==> config.mk <==
export PLATFORM = ihp-sg13g2
export DESIGN_NAME = axis_uart_rx_packetizer
export DESIGN_NICKNAME = d
export VERILOG_FILES = /design/src/rtl/axis_uart_rx_packetizer.sv
export SDC_FILE = /design/constraint.sdc
export NUM_CORES = 1
export LEC_CHECK = 0
export ABC_AREA = 1
export BUFFER_PORTS_ARGS = -buffer_cell sg13g2_buf_2
export CORE_ASPECT_RATIO = 2
export CORE_MARGIN = 20
export CORE_UTILIZATION = 60
export CTS_CLUSTER_DIAMETER = 200
export CTS_CLUSTER_SIZE = 7
export DETAILED_ROUTE_END_ITERATION = 8
export GPL_ROUTABILITY_DRIVEN = 0
export PLACE_DENSITY = 0.81
export SLEW_MARGIN = 15
export SYNTH_ARGS = -nofsm -noshare
export SYNTH_HDL_FRONTEND = slang
export SYNTH_SLANG_ARGS = --single-unit
==> constraint.sdc <==
create_clock -name aclk -period 4.5 [get_ports aclk]
set_input_delay 0.225 -clock aclk [delete_from_list [all_inputs] [get_ports aclk]]
set_output_delay 0.225 -clock aclk [all_outputs]
set_load 0.01 [all_outputs]
==> src/rtl/axis_uart_rx_packetizer.sv <==
// Frames the UART RX byte stream into AXIS packets (delimiter / length / idle-timeout close)
// and buffers them in a first-word fall-through FIFO with a per-packet error flag in tuser.
module axis_uart_rx_packetizer #(
  parameter int                   DATA_BITS   = 8,
  parameter int                   FIFO_DEPTH  = 16,
  parameter int                   MAX_LEN     = 64,
  parameter int                   IDLE_CYCLES = 1000,
  parameter int                   DELIM_ENA   = 1,
  parameter logic [DATA_BITS-1:0] DELIM       = 8'h0A
) (
  input  logic                 aclk,
  input  logic                 arstn,
  input  logic [DATA_BITS-1:0] s_axis_tdata,
  input  logic                 s_axis_tvalid,
  output logic                 s_axis_tready,
  input  logic                 parity_err,
  input  logic                 frame_err,
  output logic [DATA_BITS-1:0] m_axis_tdata,
  output logic                 m_axis_tvalid,
  input  logic                 m_axis_tready,
  output logic                 m_axis_tlast,
  output logic                 m_axis_tuser,
  output logic [15:0]          drop_cnt
);

  localparam int AW = $clog2(FIFO_DEPTH);
  localparam int PW = AW + 1;
  localparam int CW = $clog2(MAX_LEN + 1);
  localparam int IW = (IDLE_CYCLES > 1) ? $clog2(IDLE_CYCLES) : 1;
  localparam int EW = DATA_BITS + 2;
  localparam logic [IW-1:0] IDLE_MAX = (IDLE_CYCLES > 0) ? IW'(IDLE_CYCLES - 1) : '0;
  localparam logic [CW-1:0] MAX_CNT  = CW'(MAX_LEN);

  typedef enum logic {S_EMPTY = 1'b0, S_HOLD = 1'b1} state_t;

  state_t               state_r, state_s;
  logic [DATA_BITS-1:0] stage_data_r, stage_data_s;
  logic                 stage_last_r, stage_last_s;
  logic [CW-1:0]        pkt_cnt_r, pkt_cnt_s, pkt_base_s, pkt_inc_s;
  logic [IW-1:0]        idle_cnt_r, idle_cnt_s;
  logic                 err_acc_r, err_acc_s, err_set_s;
  logic                 parity_q_r;
  logic [15:0]          drop_cnt_r;
  logic                 tready_r;
  logic [PW-1:0]        wr_ptr_r, rd_ptr_r;
  logic [EW-1:0]        mem_r [FIFO_DEPTH];
  logic [EW-1:0]        rd_entry_s, wr_entry_s;
  logic                 accept_s, full_s, empty_s, rd_en_s, space_s, timeout_s;
  logic                 wr_en_s, wr_last_s, load_s, drop_s, close_s;

  assign accept_s  = s_axis_tvalid && tready_r;
  assign full_s    = (wr_ptr_r[AW] != rd_ptr_r[AW]) && (wr_ptr_r[AW-1:0] == rd_ptr_r[AW-1:0]);
  assign empty_s   = (wr_ptr_r == rd_ptr_r);
  assign rd_en_s   = !empty_s && m_axis_tready;
  // A beat leaving this cycle frees a slot, so a full FIFO can still take a write.
  assign space_s   = !full_s || rd_en_s;
  assign timeout_s = (IDLE_CYCLES != 0) && (state_r == S_HOLD) && !stage_last_r &&
                     (idle_cnt_r == IDLE_MAX);
  assign close_s   = wr_en_s && wr_last_s;
  assign err_set_s = (accept_s && frame_err) || (parity_err && !parity_q_r) || drop_s;
  assign wr_entry_s = {wr_last_s & err_acc_r, wr_last_s, stage_data_r};

  // Stage FSM: decide commit, replace, drop or hold for the staged byte.
  always_comb begin
    state_s      = state_r;
    wr_en_s      = 1'b0;
    wr_last_s    = 1'b0;
    load_s       = 1'b0;
    drop_s       = 1'b0;
    case (state_r)
      S_EMPTY: begin
        if (accept_s) begin
          load_s  = 1'b1;
          state_s = S_HOLD;
        end else begin
          state_s = S_EMPTY;
        end
      end
      S_HOLD: begin
        if (space_s && (stage_last_r || accept_s || timeout_s)) begin
          wr_en_s   = 1'b1;
          wr_last_s = stage_last_r || timeout_s;
          if (accept_s) begin
            load_s  = 1'b1;
            state_s = S_HOLD;
          end else begin
            state_s = S_EMPTY;
          end
        end else if (accept_s) begin
          drop_s  = 1'b1;
          state_s = S_HOLD;
        end else begin
          state_s = S_HOLD;
        end
      end
      default: state_s = S_EMPTY;
    endcase
  end

  // Packet length, last flag, idle counter and error accumulator next-state.
  always_comb begin
    stage_data_s = stage_data_r;
    stage_last_s = stage_last_r;
    pkt_base_s   = close_s ? {CW{1'b0}} : pkt_cnt_r;
    pkt_inc_s    = pkt_base_s + CW'(1);
    pkt_cnt_s    = pkt_base_s;
    idle_cnt_s   = idle_cnt_r;
    err_acc_s    = (close_s ? 1'b0 : err_acc_r) | err_set_s;
    if (load_s) begin
      stage_data_s = s_axis_tdata;
      pkt_cnt_s    = pkt_inc_s;
      stage_last_s = ((DELIM_ENA != 0) && (s_axis_tdata == DELIM)) || (pkt_inc_s == MAX_CNT);
    end else begin
      pkt_cnt_s    = pkt_base_s;
    end
    if (accept_s || close_s) begin
      idle_cnt_s = {IW{1'b0}};
    end else if ((IDLE_CYCLES != 0) && (state_r == S_HOLD) && !stage_last_r &&
                 (idle_cnt_r != IDLE_MAX)) begin
      idle_cnt_s = idle_cnt_r + IW'(1);
    end else begin
      idle_cnt_s = idle_cnt_r;
    end
  end

  // Control state, counters and FIFO pointers.
  always_ff @(posedge aclk) begin
    if (!arstn) begin
      state_r      <= S_EMPTY;
      stage_data_r <= {DATA_BITS{1'b0}};
      stage_last_r <= 1'b0;
      pkt_cnt_r    <= {CW{1'b0}};
      idle_cnt_r   <= {IW{1'b0}};
      err_acc_r    <= 1'b0;
      parity_q_r   <= 1'b0;
      drop_cnt_r   <= 16'h0000;
      tready_r     <= 1'b0;
      wr_ptr_r     <= {PW{1'b0}};
      rd_ptr_r     <= {PW{1'b0}};
    end else begin
      state_r      <= state_s;
      stage_data_r <= stage_data_s;
      stage_last_r <= stage_last_s;
      pkt_cnt_r    <= pkt_cnt_s;
      idle_cnt_r   <= idle_cnt_s;
      err_acc_r    <= err_acc_s;
      parity_q_r   <= parity_err;
      tready_r     <= 1'b1;
      if (drop_s && (drop_cnt_r != 16'hFFFF)) drop_cnt_r <= drop_cnt_r + 16'd1;
      if (wr_en_s) wr_ptr_r <= wr_ptr_r + PW'(1);
      if (rd_en_s) rd_ptr_r <= rd_ptr_r + PW'(1);
    end
  end

  // FIFO storage; contents are don't-care until the write pointer passes them.
  always_ff @(posedge aclk) begin
    if (wr_en_s) mem_r[wr_ptr_r[AW-1:0]] <= wr_entry_s;
  end

  assign rd_entry_s    = mem_r[rd_ptr_r[AW-1:0]];
  assign s_axis_tready = tready_r;
  assign drop_cnt      = drop_cnt_r;
  assign m_axis_tvalid = !empty_s;
  assign m_axis_tdata  = empty_s ? {DATA_BITS{1'b0}} : rd_entry_s[DATA_BITS-1:0];
  assign m_axis_tlast  = !empty_s && rd_entry_s[DATA_BITS];
  assign m_axis_tuser  = !empty_s && rd_entry_s[DATA_BITS+1] && rd_entry_s[DATA_BITS];

endmodule

==> out/qor.csv, run 1 <==
stage;metric;value;unit
clocking;clk_path_buf_depth;3;
setup_path;path_delay_family;buffers and inverters;
grt;grt_start_max_net_pins;9;
clocking;hold_buffers;0;
sta;finalHoldViolCount;0;
setup_path;critical_path.max_stage_delay;0.21;ns
yosys;ys_seq_elements;220;
sta;timing.final.crit_share;51.1;%
yosys;synth.yosys.warnings;1;
run_status;run_status;completed;
setup_path;worst_path_most_repeated_cell;sg13g2_buf_1;
sta;max_slew_violation_count;0;
yosys;yosys.area.top_type_share;56.4;%
job;drv_cap;0;
final_layout;layout.cells.non_filler;1527;
grt;grtUsageTotal;9.78;%
yosys;synth_mux_area_share;0;%
clocking;clk_root_buffer_cell;sg13g2_buf_8;
die;floorplan.tapcells;0;
setup_path;critical_path_arrival;2.08;ns
setup_path;critPathSlowestCell;sg13g2_dfrbpq_1;
pwr;total_leakage_power;655;nW
yosys;netlist.top_cell.by_area;sg13g2_dfrbpq_1;
detailed_routing;drt-total-wl;35.2;mm
final_layout;drive_above_1_share;7.14;%
final_layout;flow.area_growth_from_synthesis;19.5;%
detailed_routing;num_vias;9021;
sta;max_slew_margin;88.1;%
setup_path;worst_ep_required_time;4.28;ns
sta;rsz0062_at_grt;false;
setup_path;worstSetupStartpointType;flip-flop;
grt;first_global_vias;8557;
clocking;clock_sinks;220;
sta;drv_fanout;0;
place;portBuffers;41;
final_layout;final_net_count;1542;
yosys;synth.distinct_cells;29;
die;die-width;166;um
clocking;clock_tree_from_tritoncts;done;
clocking;cts_post_setup_buffers_inserted;0;
sta;final.min_clock_period;2.30;ns
detailed_routing;wire_per_inst;23.0;um
clocking;clk_latency;0.29;ns
detailed_routing;drt-initial-drc-count;612;
yosys;compound_cell_area_share_of_the_yosys_netlist;17.3;%
die;floorplan.die_area;0.0486;mm^2
setup_path;cp.buffers_inverters;6;
yosys;syn_avg_cell_area;15.8;um^2
clocking;worst_setup_hold_path_clk_slew;0.02;ns
pwr;power.ir.vdd_worst;6.55;mV
detailed_routing;vias_per_cell;5.91;
sta;worst_pin_slew;0.299;ns
die;core_area;0.0314;mm^2
yosys;post_synth_main_area_contributors;sg13g2_dfrbpq_1 (56%), sg13g2_nand2_1 (11%), sg13g2_o21ai_1 (9.0%);
yosys;main_combinational_cell_family_by_area_after_synthesis;simple AND/OR/NAND/NOR gates;
hold_path;class_of_the_tightest_hold_or_removal_check;primary input to flip-flop;
pwr;total_power;4.59;mW
final_layout;leading_cell_types_in_the_layout_fill_and_taps_excluded;sg13g2_nand2_1 (286), sg13g2_dfrbpq_1 (220), sg13g2_tiehi (220);
clocking;h-tree-depth;3;
yosys;synth_simple_gate_area_share;18.9;%
die;row_cnt;66;
yosys;synth_area;0.0191;mm^2
pwr;ratio_of_total_power_to_cell_area;201;mW/mm^2
detailed_routing;remaining_drc_errors;0;
yosys;synth_seq_area_share;56.4;%
setup_path;crit_path_max_fanout;8;
sta;setup_total_negative_slack;0;ns
yosys;post_syn_instances;1206;
yosys;synth_xor_area_share;1.22;%
sta;setup_viol_count_final;0;
final_layout;n_antenna_cell;0;
detailed_routing;detailedRoute.firstPassIterationCount;4;
grt;grt-ovfl-total;0;
clocking;postCtsResizedCells;0;
setup_path;cp_cell_instances;inv_1 -> buf_1 -> buf_1 -> buf_1 -> buf_1 -> nand2_1 -> a221oi_1 -> nor3_1 -> nor3_1 -> buf_2;
place;place_hpwl;27.2;mm
clocking;cts_inserted_buffers;41;
grt;grt_first_pass_wirelength;56.3;mm
detailed_routing;detail-route-antenna-nets;0;
place;cells_after_dpl;1485;
setup_path;setup.worst_path.class;flip-flop to output port;
grt;antenna_violations_before_repair;0;
die;ios;42;
sta;setup_ws;2.20;ns
setup_path;end_kind;output port;
place;preCtsSetupSlack;2.34;ns
sta;timing.clock.skew;0.00887;ns
sta;clock.fmax;435;MHz
die;floorplan.die.height;292;um
die;start_util;60.9;%
final_layout;layout_commonest_cell;sg13g2_nand2_1;
-- routing by layer --
| metal | up-vias | wire (um) | track usage [%] |
|---|---|---|---|
| Metal5 | - | 0 | 0 |
| Metal1 | 4641 | - | - |
| Metal2 | 4024 | 20200 | 28.8 |
| Metal4 | 0 | 2250 | 0.131 |
| Metal3 | 356 | 12800 | 12.3 |
-- cell usage after synthesis --
cell type / instances
sg13g2_inv_1: 78
sg13g2_nor2_2: 1
sg13g2_nor3_2: 4
sg13g2_nand2_1: 286
sg13g2_and3_1: 2
sg13g2_nand4_1: 3
sg13g2_xor2_1: 3
sg13g2_nor3_1: 49
sg13g2_and2_1: 3
sg13g2_nor2b_2: 9
sg13g2_nand2b_1: 4
sg13g2_nor4_1: 2
sg13g2_a21oi_1: 116
sg13g2_inv_2: 1
sg13g2_buf_1: 84
sg13g2_o21ai_1: 189
sg13g2_buf_4: 3
sg13g2_dfrbpq_1: 220
sg13g2_a221oi_1: 30
sg13g2_tiehi: 1
sg13g2_buf_2: 3
sg13g2_nor2_1: 50
sg13g2_buf_8: 2
sg13g2_nand2_2: 6
sg13g2_nor2b_1: 3
sg13g2_a22oi_1: 3
sg13g2_nand3_1: 33
sg13g2_xnor2_1: 13
sg13g2_a21oi_2: 5
-- cells by family (layout without fill, tap and decap cells) --
kind of cell / count (synthesis) / after routing
compound gates: 343 / 343
xor+xnor: 16 / 16
buf+inv: 171 / 273
flops: 220 / 220
other cells: 1 / 220
simple gates: 455 / 455
-- through the flow --
| stage | instance area (um^2) | hold WS [ns] | util, % |
|---|---|---|---|
| after floorplan | 20700 | 0.257 | - |
| after global placement | 21100 | 0.278 | 67.4 |
| after detailed placement | 21100 | 0.282 | 67.4 |
| after CTS | 22800 | 0.0607 | 72.7 |
| after global routing | 22800 | 0.0503 | 72.7 |
| final | 22800 | 0.0768 | 72.7 |
-- final timing paths --
path	from	end	slack, ns	depth (start not counted)
max	flip-flop	m_axis_tdata[4]	2.20	10
min	arstn	s_axis_tready$_DFF_P_	0.08	1
min reg2reg	mem_r[10][8]$_DFFE_PP_	mem_r[10][8]$_DFFE_PP_	0.29	2
max reg2reg	drop_cnt[0]$_SDFFE_PN0P_	drop_cnt[0]$_SDFFE_PN0P_	2.32	10
-- worst register-to-register path, delay by kind of cell (launching register included) --
| kind | cells | stage delay (ns) |
|---|---|---|
| simple gates | 9 | 1.75 |
| flops | 1 | 0.24 |
| compound gates | 1 | 0.06 |
-- power breakdown --
group	internal (mW)	switching [mW]	total (mW)
clock	1.18	0.578	1.76
sequential	2.68	0.00982	2.69
combinational	0.0405	0.0972	0.138
-- area by class of cell --
class	count	area, um^2
flip-flops and latches	220	10800
fillers	1443	8570
multi-input cells	814	7150
clock buffers	41	1660
tie cells	220	1600
repair buffers	152	1180
inverters	79	432
clock inverters	1	10.9
-- registers in the layout (all words and copies together) (netlist names), named ones only --
register	count
s_axis_tready	1
stage_last_r	1
wr_ptr_r	5
err_acc_r	1
mem_r	160
stage_data_r	8
parity_q_r	1
drop_cnt	16
rd_ptr_r	5
state_r	1
idle_cnt_r	10
pkt_cnt_r	7
(Power assumes the default switching activity.)
==> run 2, diff against run 1 <==
--- a/config.mk
+++ b/config.mk
@@ -9,12 +9,12 @@
 export BUFFER_PORTS_ARGS = -buffer_cell sg13g2_buf_2
 export CORE_ASPECT_RATIO = 2
 export CORE_MARGIN = 20
-export CORE_UTILIZATION = 60
+export CORE_UTILIZATION = 55
 export CTS_CLUSTER_DIAMETER = 200
 export CTS_CLUSTER_SIZE = 7
 export DETAILED_ROUTE_END_ITERATION = 8
 export GPL_ROUTABILITY_DRIVEN = 0
-export PLACE_DENSITY = 0.81
+export PLACE_DENSITY = 0.78
 export SLEW_MARGIN = 15
 export SYNTH_ARGS = -nofsm -noshare
 export SYNTH_HDL_FRONTEND = slang
==> constraint.sdc (replaced) <==
create_clock -name aclk -period 1.9 [get_ports aclk]
set_input_delay 0.095 -clock aclk [delete_from_list [all_inputs] [get_ports aclk]]
set_output_delay 0.095 -clock aclk [all_outputs]
set_load 0.01 [all_outputs]
==> run 2 against run 1 <==
Compared with the run above: critical path depth stayed put; hold slack got worse by 0.045 ns; power grew 140%; sequential power increased by 140%; routed wire length rose by 1.4%; global-route usage shrank 0.54 points; clock skew shrank 0.0014 ns; worst setup slack got worse by 2.1 ns; clock power is 140% higher; final cell count up 2.3%; core utilization is 3.7 points lower; count of clock-buffer cells in the layout unchanged.
==> out/qor.csv, run 2 (same netlist as run 1, synthesis figures left out) <==
stage;metric;value;unit;change
place;place_hpwl;27.6;mm;+1.3%
pwr;total_power;10.9;mW;+140%
final_layout;leading_cell_types_in_the_layout_fill_and_taps_excluded;sg13g2_nand2_1 (278), sg13g2_tiehi (220), sg13g2_dfrbpq_1 (219);;
final_layout;layout_commonest_cell;sg13g2_nand2_1;;
pwr;sequentialPowerShare;58.5;%;-0.2 points
final_layout;drive_above_1_share;10.8;%;+3.6 points
final_layout;layout.filler_cells;1627;;+13%
job;drv_cap;0;;unchanged
grt;grt-busiest-layer;Metal2;;
setup_path;timing.critical_path.to;m_axis_tdata[5];;
hold_path;class_of_the_tightest_hold_or_removal_check;primary input to flip-flop;;
grt;first_global_vias;8637;;+0.93%
detailed_routing;num_vias;9057;;+0.40%
grt;grtUsagemetal2;26.1;%;-2.6 points
grt;grtUsageTotal;9.24;%;-0.54 points
clocking;clock_tree_from_tritoncts;done;;
sta;finalHoldViolCount;0;;unchanged
setup_path;worst_ep_required_time;1.80;ns;-2.48 ns
setup_path;setup.worst_path.class;flip-flop to output port;;
die;floorplan.die_area;0.0521;mm^2;+7.3%
setup_path;r2r_start;wr_ptr_r[1]$_SDFFE_PN0P_;;
detailed_routing;detailedRoute.firstPassIterationCount;4;;unchanged
sta;final.min_clock_period;1.76;ns;
run_status;run_status;completed;;
sta;timing.clock.skew;0.00750;ns;-0.00137 ns
final_layout;largest_reg_flops;160;;unchanged
pwr;net-switching-power;1.65;mW;+140%
clocking;clk_latency;0.29;ns;about the same
grt;grt-ovfl-total;0;;unchanged
setup_path;worstSetupStartpointType;flip-flop;;
final_layout;final_net_count;1577;;+2.3%
sta;setup_total_negative_slack;0;ns;unchanged
detailed_routing;wire_per_inst;22.8;um;-0.87%
sta;setup_viol_count_final;0;;unchanged
final_layout;layout.cells.non_filler;1562;;+2.3%
die;floorplan.tapcells;0;;unchanged
sta;worst_pin_slew;0.282;ns;-0.0169 ns
die;row_cnt;68;;+3.0%
pwr;total_leakage_power;777;nW;+19%
final_layout;n_antenna_cell;0;;unchanged
die;floorplan.die.height;303;um;+3.8%
sta;max_slew_margin;88.7;%;+0.67 points
sta;clock.fmax;567;MHz;
grt;global_routing_metal3_resource_utilization;12.0;%;-0.38 points
grt;antenna_violations_before_repair;0;;unchanged
detailed_routing;vias_per_cell;5.80;;-1.9%
die;ios;42;;unchanged
setup_path;critical_path_arrival;1.67;ns;-0.41 ns
place;portBuffers;41;;unchanged
die;core_area;0.0338;mm^2;+7.7%
pwr;intPower;9.25;mW;+140%
die;die-width;172;um;+3.4%
grt;grt_first_pass_wirelength;56.2;mm;-0.14%
clocking;clk_root_buffer_cell;sg13g2_buf_8;;
pwr;power.ir.vdd_worst;18.9;mV;+190%
clocking;worst_setup_hold_path_clk_slew;0.02;ns;about the same
clocking;h-tree-depth;3;;unchanged
sta;max_slew_violation_count;0;;unchanged
setup_path;endpoint_of_the_lowest_slack_register_to_register_path;idle_cnt_r[8]$_SDFFE_PP0P_;;
grt;gr-usage-metal4;0.296;%;+0.17 points
clocking;clk_path_buf_depth;3;;unchanged
final_layout;flow.area_growth_from_synthesis;22.1;%;
detailed_routing;drt-initial-drc-count;600;;-2.0%
pwr;p_comb_share;3.1;%;about the same
clocking;clock_sinks;220;;unchanged
place;cells_after_dpl;1516;;+2.1%
pwr;power.clock.fraction;38.4;%;about the same
setup_path;worstRegToRegCells;11;;+1
setup_path;end_kind;output port;;
final_layout;multi_input_comb_area;0.00723;mm^2;+1.2%
die;start_util;56.5;%;-4.4 points
detailed_routing;detail-route-antenna-nets;0;;unchanged
sta;drv_fanout;0;;unchanged
grt;grt_start_max_net_pins;9;;unchanged
detailed_routing;drt-total-wl;35.7;mm;+1.4%
setup_path;r2r_slack;0.15;ns;-2.17 ns
pwr;power.switching_fraction;15.1;%;+0.19 points
final_layout;sequential_cell_area;0.0108;mm^2;about the same
clocking;cts_inserted_buffers;41;;unchanged
pwr;ratio_of_total_power_to_cell_area;468;mW/mm^2;+130%
sta;timing.final.crit_share;92.8;%;
setup_path;crit_path_max_fanout;8;;unchanged
detailed_routing;remaining_drc_errors;0;;unchanged
==> run 2: cell types whose count changed in the layout (fill, tap and decap cells not counted), moves of 2 or more <==
cell,delta
sg13g2_nor3_2,+5
sg13g2_dlygate4sd3_1,+2
sg13g2_nor3_1,-5
sg13g2_nor2_1,-5
sg13g2_buf_4,+11
sg13g2_buf_1,-7
sg13g2_buf_2,+28
sg13g2_nor2_2,+5
sg13g2_nand2_2,+8
sg13g2_nand2_1,-8
==> run 2: worst max-delay path: stages, from the launching register on <==
cell and delay [ns]:
sg13g2_dfrbpq_1 0.26, sg13g2_buf_2 0.18, sg13g2_buf_2 0.14, sg13g2_buf_1 0.16, sg13g2_nand2_1 0.08, sg13g2_nand2_1 0.06, sg13g2_a21oi_1 0.04, sg13g2_nor2_1 0.09
sg13g2_a221oi_1 0.09, sg13g2_nor3_1 0.15, sg13g2_buf_2 0.13
==> run 2: worst min-delay path by stage <==
stage / from / end / slack [ns] / cells after the start
finish: s_axis_tdata[4] / stage_data_r[4]$_SDFFE_PN0P_ / 0.03 / 3
global route: s_axis_tdata[3] / stage_data_r[3]$_SDFFE_PN0P_ / 0.01 / 3
global placement: parity_err / parity_q_r$_SDFF_PN0_ / 0.25 / 3
floorplan: arstn / s_axis_tready$_DFF_P_ / 0.13 / 0
CTS: s_axis_tdata[4] / stage_data_r[4]$_SDFFE_PN0P_ / 0.01 / 3
detailed placement: parity_err / parity_q_r$_SDFF_PN0_ / 0.25 / 3
==> run 2: stage by stage <==
stage               cell area, um^2  utilization [%]  hold WS (ns)  setup slack, ns
CTS                           23200             68.6        0.0104         -0.00977
floorplan                     20700                -         0.127            0.282
global route                  23300             69.0        0.0128         -0.00971
global placement              21500             63.5         0.249           0.0414
detailed placement            21500             63.5         0.248         -0.00300
finish                        23300             69.0        0.0313            0.137
==> run 2: cell type report <==
class / instances / share of cell area (%)
inverter: 79 / 1.85
tie: 220 / 6.85
multi-input combinational: 814 / 31.0
timing repair buffer: 187 / 6.85
sequential: 220 / 46.2
clock inverter: 1 / 0.0467
clock buffer: 41 / 7.14
==> run 2: repair_timing <==
action,4_1_cts,5_1_grt
hold endpoints to repair,2,0
hold buffers,2,0
resized for setup,0,30
setup buffers,0,2
pin swaps,0,0
setup endpoints to repair,3,144
gates cloned,0,0
==> run 2: routing by layer <==
metal / wire length (um) / vias to the layer above
Metal3: 12700 / 368
Metal4: 2670 / 2
Metal1: - / 4709
Metal2: 20300 / 3978
Metal5: 10 / -
==> run 2: power by group through the flow <==
stage | Sequential (mW) | Clock, mW | Combinational [mW]
2_1_floorplan | 6.42 | 0 | 0.222
3_3_place_gp | 6.43 | 0 | 0.316
3_5_place_dp | 6.43 | 0 | 0.322
4_1_cts | 6.38 | 4.21 | 0.327
5_1_grt | 6.38 | 4.39 | 0.383
6_report | 6.38 | 4.19 | 0.339
==> run 3, diff against run 2 <==
--- a/config.mk
+++ b/config.mk
@@ -9,12 +9,12 @@
 export BUFFER_PORTS_ARGS = -buffer_cell sg13g2_buf_2
 export CORE_ASPECT_RATIO = 2
 export CORE_MARGIN = 20
-export CORE_UTILIZATION = 55
+export CORE_UTILIZATION = 60
 export CTS_CLUSTER_DIAMETER = 200
 export CTS_CLUSTER_SIZE = 7
 export DETAILED_ROUTE_END_ITERATION = 8
 export GPL_ROUTABILITY_DRIVEN = 0
-export PLACE_DENSITY = 0.78
+export PLACE_DENSITY = 0.81
 export SLEW_MARGIN = 15
 export SYNTH_ARGS = -nofsm -noshare
 export SYNTH_HDL_FRONTEND = slang
==> constraint.sdc (replaced) <==
create_clock -name aclk -period 1.7 [get_ports aclk]
set_input_delay 0.085 -clock aclk [delete_from_list [all_inputs] [get_ports aclk]]
set_output_delay 0.085 -clock aclk [all_outputs]
set_load 0.01 [all_outputs]
==> run 3 against run 2 <==
Compared with the run above: the flow now finishes with violations (setup timing); die area is 6.8% lower; core utilization is 8.8 points higher; design area is 4.7% higher; via count is 6.5% higher.
==> out/qor.csv, run 3 (same netlist as run 1, synthesis figures left out) <==
stage;metric;value;unit;change
place;portBuffers;41;;unchanged
detailed_routing;wire_per_inst;24.2;um;+5.9%
clocking;clk_latency;0.29;ns;about the same
detailed_routing;drt-initial-drc-count;787;;+31%
clocking;h-tree-depth;3;;unchanged
setup_path;worst_ep_required_time;1.85;ns;+0.05 ns
final_layout;leading_cell_types_in_the_layout_fill_and_taps_excluded;sg13g2_nand2_1 (262), sg13g2_tiehi (220), sg13g2_dfrbpq_1 (214);;
setup_path;worst_path_most_repeated_cell;sg13g2_nor2_2;;
run_status;failed_checks;setup timing;;
sta;timing.clock.skew;0.00633;ns;-0.00117 ns
final_layout;flow.area_growth_from_synthesis;27.8;%;
grt;grt_start_max_net_pins;9;;unchanged
clocking;clk_path_buf_depth;3;;unchanged
setup_path;setup.worst_path.start;idle_cnt_r[2]$_SDFFE_PP0P_;;
grt;grt-ovfl-total;0;;unchanged
place;place_hpwl;28.2;mm;+2.1%
die;floorplan.die.height;292;um;-3.7%
place;placed_area;0.0218;mm^2;+1.4%
grt;grt_first_pass_wirelength;58.0;mm;+3.2%
detailed_routing;detail-route-antenna-nets;0;;unchanged
sta;drv_fanout;0;;unchanged
setup_path;end_kind;flip-flop;;
sta;timing.final.crit_share;101;%;
setup_path;cp.depth;12;;+2
setup_path;worstSetupStartpointType;flip-flop;;
final_layout;drive_above_1_share;15.1;%;+4.4 points
die;start_util;60.9;%;+4.4 points
final_layout;largest_reg_flops;160;;unchanged
die;floorplan.tapcells;0;;unchanged
clocking;clk_root_buffer_cell;sg13g2_buf_8;;
die;row_cnt;66;;-2.9%
setup_path;worstRegToRegCells;12;;+1
sta;max_slew_violation_count;0;;unchanged
setup_path;crit_path_max_fanout;5;;-3
hold_path;class_of_the_tightest_hold_or_removal_check;primary input to flip-flop;;
sta;final.min_clock_period;1.71;ns;
grt;first_global_vias;8642;;+0.058%
job;drv_cap;0;;unchanged
sta;clock.fmax;584;MHz;
clocking;cts_inserted_buffers;41;;unchanged
run_status;run_status;finished with violations;;
detailed_routing;drt-total-wl;38.8;mm;+8.9%
die;floorplan.die_area;0.0486;mm^2;-6.8%
pwr;power.ir.vdd_worst;40.8;mV;+120%
sta;setup_viol_count_final;1;;+1
setup_path;r2r_slack;-0.01;ns;-0.16 ns
clocking;clock_sinks;220;;unchanged
detailed_routing;vias_per_cell;6.00;;+3.6%
final_layout;final_cell_area;0.0244;mm^2;+4.7%
setup_path;setup.worst_path.class;flip-flop to flip-flop;;
detailed_routing;detailed_routed_wire_length_on_metal4;3.08;mm;+15%
detailed_routing;num_vias;9650;;+6.5%
setup_path;r2r_start;idle_cnt_r[2]$_SDFFE_PP0P_;;
setup_path;critical_path_arrival;1.86;ns;+0.19 ns
sta;setup_total_negative_slack;-0.0130;ns;-0.0130 ns
clocking;clock_tree_from_tritoncts;done;;
detailed_routing;routedLengthmetal2;22.7;mm;+12%
die;die-width;166;um;-3.3%
sta;max_slew_margin;85.8;%;-2.9 points
sta;setup_ws;-0.0130;ns;-0.150 ns
setup_path;cp_cell_instances;nand3_1 -> nor2_2 -> nand3_1 -> nand2b_1 -> o21ai_1 -> nor2_2 -> nand2_2 -> nor2_2 -> nand2_2 -> buf_1 -> buf_1 -> o21ai_1;;
final_layout;layout.filler_cells;1280;;-21%
setup_path;path_delay_family;simple AND/OR/NAND/NOR gates;;
setup_path;cp.buffers_inverters;2;;-2
sta;finalHoldViolCount;0;;unchanged
sta;worst_pin_slew;0.355;ns;+0.0727 ns
setup_path;timing.critical_path.to;mem_r[13][0]$_DFFE_PP_;;
grt;grtUsageTotal;10.2;%;+0.92 points
setup_path;critical_path.max_stage_delay;0.19;ns;-0.07 ns
clocking;worst_setup_hold_path_clk_slew;0.02;ns;about the same
die;ios;42;;unchanged
sta;rsz0062_at_grt;true;;
final_layout;layout_commonest_cell;sg13g2_nand2_1;;
pwr;total_leakage_power;602;nW;-23%
pwr;ratio_of_total_power_to_cell_area;501;mW/mm^2;+7.0%
detailed_routing;detailedRoute.firstPassIterationCount;4;;unchanged
die;core_area;0.0314;mm^2;-7.2%
detailed_routing;route.metal3.wl;13.0;mm;+2.9%
detailed_routing;remaining_drc_errors;0;;unchanged
grt;antenna_violations_before_repair;0;;unchanged
final_layout;n_antenna_cell;0;;unchanged
setup_path;critPathSlowestCell;sg13g2_dfrbpq_2;;
setup_path;endpoint_of_the_lowest_slack_register_to_register_path;mem_r[13][0]$_DFFE_PP_;;
final_layout;final_net_count;1622;;+2.9%
-- run 3: cell count changes in the layout (fill, tap and decap cells not counted), sizes merged --
cell         previous run  this run
dlygate4sd3             2         3
buf                   226       270
-- run 3: how the worst min path moves through the flow --
| stage | start | endpoint | slack [ns] | depth (start not counted) |
|---|---|---|---|---|
| after floorplan | arstn | s_axis_tready$_DFF_P_ | 0.12 | 0 |
| after global placement | arstn | s_axis_tready$_DFF_P_ | 0.24 | 1 |
| after detailed placement | arstn | s_axis_tready$_DFF_P_ | 0.24 | 1 |
| after CTS | s_axis_tdata[5] | stage_data_r[5]$_SDFFE_PN0P_ | 0.002 | 3 |
| after global routing | s_axis_tdata[0] | stage_data_r[0]$_SDFFE_PN0P_ | -0.0002 | 3 |
| final | s_axis_tdata[1] | stage_data_r[1]$_SDFFE_PN0P_ | 0.02 | 3 |
-- run 3: tightest hold or removal path, cell delays in order --
cell and delay [ns]:
sg13g2_buf_2 0.07, sg13g2_o21ai_1 0.09, sg13g2_a21oi_1 0.03
-- run 3: cell type report --
type | count | area, um^2 | area share [%]
Sequential cell | 220 | 10800 | 44.2
Multi-Input combinational cell | 814 | 7330 | 30.0
Timing Repair Buffer | 232 | 2570 | 10.5
Clock buffer | 41 | 1660 | 6.82
Tie cell | 220 | 1600 | 6.54
Inverter | 79 | 443 | 1.81
Clock inverter | 1 | 10.9 | 0.0446
-- run 3: stage by stage --
| stage | util (%) | power, mW | setup WS [ns] | hold WS (ns) | instances |
|---|---|---|---|---|---|
| 4_1_cts | 75.1 | 12.2 | -0.0350 | 0.00247 | 1578 |
| 6_report | 77.8 | 12.2 | -0.0130 | 0.0203 | 1607 |
| 2_1_floorplan | - | 7.42 | 0.0818 | 0.117 | 1425 |
| 5_1_grt | 77.8 | 12.5 | -0.125 | -0.000202 | 1607 |
| 3_3_place_gp | 69.5 | 7.54 | -0.0401 | 0.242 | 1534 |
| 3_5_place_dp | 69.5 | 7.55 | -0.0980 | 0.244 | 1534 |
-- run 3: timing repair --
action,4_1_cts,5_1_grt
pin swaps,0,21
endpoints found under the hold margin,2,1
cloned,0,0
setup buffers,0,30
resized for setup,16,108
setup endpoints to repair,92,185
hold buffers,2,1
-- run 3: power by group --
part,internal (mW),total [mW],switching (mW)
logic,0.128,0.405,0.277
registers,7.10,7.13,0.0261
clock network,3.12,4.68,1.56
-- run 3: layer usage --
layer | track usage [%] | up-vias | share of wire (%)
Metal5 | 0 | - | 0.098
Metal4 | 0.0843 | 6 | 7.9
Metal3 | 11.9 | 464 | 34
Metal2 | 31.2 | 4386 | 58
Metal1 | - | 4794 | -
